$ cat config.mk
export PLATFORM = asap7
export DESIGN_NAME = signdet_score_argmax
export DESIGN_NICKNAME = d
export VERILOG_FILES = /design/src/rtl/signdet_score_argmax.sv
export SDC_FILE = /design/constraint.sdc
export NUM_CORES = 1
export LEC_CHECK = 0
export BUFFER_PORTS_ARGS = -buffer_cell BUFx2_ASAP7_75t_R
export CAP_MARGIN = 20
export CORE_MARGIN = 0.75
export CORE_UTILIZATION = 50
export CORNER = WC
export DETAILED_ROUTE_END_ITERATION = 8
export HOLD_SLACK_MARGIN = 12.0
export PLACE_DENSITY = 0.8
export SETUP_SLACK_MARGIN = 10.0
export SYNTH_ARGS = -nofsm -noshare
export SYNTH_HDL_FRONTEND = slang
export SYNTH_SLANG_ARGS = --single-unit
$ cat constraint.sdc
# times in ps, capacitances in fF
create_clock -name clk -period 1852 [get_ports clk]
set_input_delay 185.2 -clock clk [delete_from_list [all_inputs] [get_ports clk]]
set_output_delay 185.2 -clock clk [all_outputs]
set_load 5 [all_outputs]
$ cat src/rtl/signdet_score_argmax.sv
// rtl/signdet_score_argmax.sv - streaming top-2 search over per-class CNN scores
// Emits the winning class index and the saturated best-minus-second margin per frame.
module signdet_score_argmax #(
  parameter int N_CLASS = 10
) (
  input  logic        clk,
  input  logic        reset,
  input  logic        i_frame_start,
  input  logic [15:0] i_score,
  input  logic        i_score_vld,
  output logic [4:0]  o_max_idx,
  output logic [15:0] o_diff,
  output logic        o_validp,
  output logic        o_err
);

  typedef enum logic [1:0] {IDLE, ACCUM, EMIT} state_t;

  localparam logic [4:0] LAST_IDX = 5'(N_CLASS - 1);
  localparam logic signed [15:0] MIN_SCORE = 16'sh8000;

  state_t             state_q;
  logic signed [15:0] best_q;
  logic signed [15:0] second_q;
  logic [4:0]         best_idx_q;
  logic [4:0]         cnt_q;

  logic               start;
  logic signed [15:0] score_s;
  logic signed [17:0] margin;
  logic [15:0]        diff_d;

  assign start   = i_score_vld & i_frame_start;
  assign score_s = i_score;

  // Widened subtraction so the full 16-bit signed span cannot overflow.
  assign margin = {{2{best_q[15]}}, best_q} - {{2{second_q[15]}}, second_q};
  assign diff_d = (margin > 18'sd65535) ? 16'hFFFF : margin[15:0];

  always_ff @(posedge clk) begin
    if (reset) begin
      state_q    <= IDLE;
      best_q     <= '0;
      second_q   <= '0;
      best_idx_q <= '0;
      cnt_q      <= '0;
      o_max_idx  <= 5'd9;
      o_diff     <= '0;
      o_validp   <= 1'b0;
      o_err      <= 1'b0;
    end else begin
      o_validp <= 1'b0;
      o_err    <= 1'b0;
      case (state_q)
        IDLE: begin
          if (start) begin
            best_q     <= score_s;
            best_idx_q <= '0;
            second_q   <= MIN_SCORE;
            cnt_q      <= 5'd1;
            state_q    <= ACCUM;
          end
        end
        ACCUM: begin
          if (start) begin
            // Abandon the partial frame; the marked score restarts at class 0.
            o_err      <= 1'b1;
            best_q     <= score_s;
            best_idx_q <= '0;
            second_q   <= MIN_SCORE;
            cnt_q      <= 5'd1;
          end else if (i_score_vld) begin
            if (score_s > best_q) begin
              second_q   <= best_q;
              best_q     <= score_s;
              best_idx_q <= cnt_q;
            end else if (score_s > second_q) begin
              second_q <= score_s;
            end
            cnt_q <= cnt_q + 5'd1;
            if (cnt_q == LAST_IDX) begin
              state_q <= EMIT;
            end
          end
        end
        EMIT: begin
          o_max_idx <= best_idx_q;
          o_diff    <= diff_d;
          o_validp  <= 1'b1;
          if (start) begin
            o_err      <= 1'b1;
            best_q     <= score_s;
            best_idx_q <= '0;
            second_q   <= MIN_SCORE;
            cnt_q      <= 5'd1;
            state_q    <= ACCUM;
          end else begin
            cnt_q   <= '0;
            state_q <= IDLE;
          end
        end
        default: state_q <= IDLE;
      endcase
    end
  end

endmodule

Word level (Yosys, flattened, before mapping)
Index checks and enable logic that the tools add are counted.

Logic and storage cells: 67. Output and inout port bits: 23. Register bits after elaboration: 67. Bits of input ports: 20.

Equal/unequal tests: 11. Add/subtract/negate cells: 2. Bitwise gates (word level): 2. $lt $le $gt $ge: 3. Multiplexer cells: 30. Reductions and logical operators: 10.

Operator list (count): $mux W16 (10); $pmux W16 S2 (2); $mux W5 (7); $gt A16 B16 Y1 (2); $gt A17 B17 Y1 const B (1); $sub A16 B16 Y17 (1); $pmux W5 S3 (1); $reduce_and A4 Y1 (3); $pmux W5 S2 (1); $mux W2 (4); $ne A2 B2 Y1 const B (4); $ne A3 B3 Y1 const B (2); $pmux W2 S3 (1); $reduce_or A2 Y1 (3); $add A5 B1 Y5 const B (1); $eq A5 B4 Y1 const B (1); $mux W1 (4); $ne A4 B4 Y1 const B (1); $reduce_and A3 Y1 (1); $reduce_bool A3 Y1 (1); $eq A2 B1 Y1 const B (1); $eq A2 B2 Y1 const B (1); $logic_not A2 Y1 (1); $ne A2 B1 Y1 const B (1); other kinds (3) (3).

Longest topological paths before layout
Word-level depth: 6. Mapped depth: 13. Gate-level depth less buffers: 12.

Worst setup path before layout
OpenSTA, ideal clock, no wires.

Path kind: input -> register. From: input port i_score[3]. To: register best_q[1]. Slack: 1204.7 ps. Stages: 11. Data arrival time: 620.5 ps. Library setup time: 26.9 ps. Path buffers: 3. Path through: XOR2x2 > OA211x2 > AO221x1 > AO221x1 > AO21x1 > BUFx6f > AO21x2 > NAND2x1 > BUFx6f > OA211x2 > BUFx6f.

Word-level cells in the longest chain between the ends: 3.

Ends and longest elaborated chain: start: declaration (line 9) `input logic [15:0] i_score,`; $gt A16 B16 Y1 (line 73) `if (score_s > best_q) begin`; $ne A3 B3 Y1 (no source line); $reduce_and A4 Y1 (no source line); end signal: assignment (line 68) `best_q <= score_s;`; end signal: assignment (line 75) `best_q <= score_s;`; end signal: assignment (line 92) `best_q <= score_s;`; end: declaration (line 23) `logic signed [15:0] best_q;`.

Every way passes these cells. A chain may end at the register's enable or synchronous reset.

Worst setup path after layout
From: register state_q[0]. To: register second_q[13].

Word-level cells in the longest chain between the ends: 4.

Ends and longest elaborated chain: start: declaration (line 22) `state_t state_q;`; start signal: assignment (line 42) `state_q <= IDLE;`; start signal: assignment (line 61) `state_q <= ACCUM;`; start signal: assignment (line 82) `state_q <= EMIT;`; $eq A2 B2 Y1 / $logic_not A2 Y1 (equally long branches) (line 54) `case (state_q)`; $reduce_or A2 Y1 (no source line); $ne A2 B1 Y1 (no source line) / $reduce_bool A2 Y1 (equally long branches); $reduce_and A4 Y1 (no source line); end signal: assignment (line 74) `second_q <= best_q;`; end signal: assignment (line 78) `second_q <= score_s;`; end: declaration (line 24) `logic signed [15:0] second_q;`.

Several ways; a longest one is shown, not always the timed one.

==> run_results.csv <==
group,metric,value,unit
outcome,status,"finished clean",
grt,track_usage,0.100,
timing,finalMaxSlewViolations,0,
grt,grt_pass1_wl,2340,µm
yosys,syn_nets,622,
setup_path,crit_type,"reg -> reg",
run,max-cap-violations,0,
power_and_ir_drop,power_leakage,954,nW
clocking,clock-sinks,67,
placement,port_buffers,42,
clocking,cts_tree,"built",
setup_path,worstPathRequired,1939,ps
hold_path,min_path_type,"reg -> reg",
detailed_routing,drtAntennaViolNets,0,
clocking,cts_buffers,9,
power_and_ir_drop,power_density,1170,nW/µm²
grt,grt_max_degree,35,
detailed_routing,drtPass1Iterations,4,
clocking,ctsResizeCount,0,
placement,pre_cts_ws,1021,ps
setup_path,slowest_stage,"DFFHQNx1",
clocking,hold_buffers,0,
timing,setup_slack,1099,ps
grt,grt_overflow,0,
yosys,async_flop_share,0,
clocking,postCtsSetupBuffers,0,
grt,grt_pass1_vias,4788,
timing,rsz0062_at_grt,"false",
clocking,cts_root_buffer,"BUFx4",
detailed_routing,wire_per_inst,2.20,µm
setup_path,cp_common_cell,"AO21x1",
layout,drive_gt1_frac,0.405,
timing,period_minus_slack,753,ps
setup_path,cp-end-kind,"register",
setup_path,critPathMaxFanout,25,
clocking,cts.path.max_buffers,2,
die,pin_count,43,
detailed_routing,routed-wl-m3,754,µm
detailed_routing,totalWireLength,1490,µm
layout,fin_nets,608,
clocking,clock_latency,93,ps
die,rows,44,
clocking,clkTransAtPathRegs,35,ps
yosys,synth.distinct_cells,35,
yosys,yosys_most_used_dff,"DFFHQNx1",
detailed_routing,vias,5341,
setup_path,arrival,840,ps
timing,hold_violations,0,
yosys,yosysSeqAreaShare,0.265,
layout,n_antenna_cell,0,
yosys,synthCells,600,
die,initial_utilization,0.512,
die,die-area,186,µm²
power_and_ir_drop,vdd_ir_drop_max,0.371,mV
timing,fmax,1.33,GHz
placement,gp_congestion,0.574,
detailed_routing,avgViaCountPerCell,7.88,
detailed_routing,wl_m2,552,µm
timing,tightest_slew,264,ps
yosys,synth.avg_cell_area,0.123,µm²
timing,setup-violations-final,0,
die,core,144,µm²
layout,utilization,0.519,
layout,layout_commonest_cell,"AO21x1",
timing,fin_setup_tns,0,ps
timing,fin_skew,6.20,ps
placement,hpwl,1090,µm
detailed_routing,wl_m4,145,µm
timing,max-slew-margin-rel,0.175,
clocking,cts-htree-levels,3,
layout,final_cell_mix,"AO21x1 (76), OA211x2 (70), DFFHQNx1 (67)",
yosys,synth_warnings,1,
detailed_routing,drtIter0Drc,164,
setup_path,cp_slowest_stage_delay,143,ps
yosys,syn-cell-area,73.6,µm²
setup_path,cp-start-kind,"register",
layout,syn_to_final_growth,1.39,%
setup_path,crit_path_cell_trace,"INVx1 -> AO21x1 -> NAND2x1 -> AO21x1 -> AO21x1 -> AO21x1 -> OAI21x1 -> AO21x1",
die,die_w,13.6,µm
detailed_routing,drc,0,
die,die_h,13.6,µm
timing,period_share,0.407,
yosys,ys_ff_latch,67,
power_and_ir_drop,power.total,0.0876,mW
[stage by stage]
step                std cells  area [µm²]  hold slack (ps)
floorplan                 600        73.6             98.0
CTS                       678        74.6              103
global placement          663        72.7              101
detailed placement        663        72.7              103
finish                    678        74.6              103
global route              678        74.6              107
[worst max-delay path: cells and delay by family (launching register included)]
| kind | cells | cell delay, ps |
|---|---|---|
| simple gates | 1 | 122 |
| compound gates | 6 | 389 |
| buf+inv | 1 | 82 |
| flops | 1 | 143 |
[worst paths after layout]
check / start / end / cells after the start / slack [ps]
worst max-delay path: state_q[0] / second_q[13] / 8 / 1099
worst max register to register: state_q[0] / second_q[13] / 8 / 1099
worst min register to register: o_diff[6] / o_diff[6] / 2 / 103
worst min-delay path: o_diff[6] / o_diff[6] / 2 / 103
[cell families (layout without fill, tap and decap cells)]
family / Yosys count / count (layout) / share of synthesized area
AO/OA/AOI/OAI: 206 / 206 / 0.309
AND/OR/NAND/NOR: 138 / 138 / 0.170
buffers and inverters: 128 / 118 / 0.126
flip-flops: 67 / 67 / 0.265
XOR/XNOR: 46 / 46 / 0.100
adder cells (fa/ha/maj): 15 / 15 / 0.0287
[cell usage after synthesis, types with 3 or more instances]
library cell | count | area (µm²)
INVx1 | 58 | 2.54
AOI211x1 | 7 | 1.22
AO22x1 | 8 | 1.05
OA211x2 | 70 | 8.16
OR4x1 | 11 | 1.12
NOR2x1 | 23 | 2.01
AND2x2 | 20 | 1.75
DFFHQNx1 | 67 | 19.5
AO21x1 | 76 | 6.65
XOR2x2 | 26 | 4.17
MAJx2 | 13 | 1.71
OAI21x1 | 5 | 0.583
AND5x1 | 5 | 0.583
BUFx6f | 22 | 3.21
BUFx2 | 45 | 3.28
AND4x1 | 5 | 0.510
OR2x2 | 14 | 1.22
AOI21x1 | 10 | 1.17
OR3x1 | 16 | 1.40
AO221x1 | 6 | 0.875
NAND2x1 | 23 | 2.01
AND3x1 | 20 | 1.75
OA21x2 | 12 | 1.22
AOI22x1 | 4 | 0.583
XNOR2x2 | 19 | 3.05
BUFx3 | 3 | 0.262
[where the power goes]
group | total, mW | internal (mW) | switching, mW
Clock | 0.0269 | 0.0144 | 0.0124
Sequential | 0.0372 | 0.0352 | 0.00189
Combinational | 0.0236 | 0.0117 | 0.0111
Total | 0.0876 | 0.0613 | 0.0254
[registers in the layout, summed over array words and instances (netlist names)]
| name | count |
|---|---|
| best_idx_q | 5 |
| best_q | 16 |
| cnt_q | 5 |
| o_diff | 16 |
| o_err | 1 |
| o_max_idx | 5 |
| o_validp | 1 |
| second_q | 16 |
| state_q | 2 |
[layout make-up]
cell class	count	area, µm²
inverters	58	2.54
repair buffers	45	3.28
fillers	737	69.1
flip-flops and latches	67	19.5
multi-input cells	405	44.8
well taps	88	2.57
clock buffers	13	1.75
clock inverters	2	0.175
[routing by layer]
metal,track usage,part of all wire
M6,0,0.00067
M7,0,0
M3,0.206,0.51
M4,0.0217,0.097
M2,0.229,0.37
M5,0.0287,0.024
(Power assumes the default switching activity.)
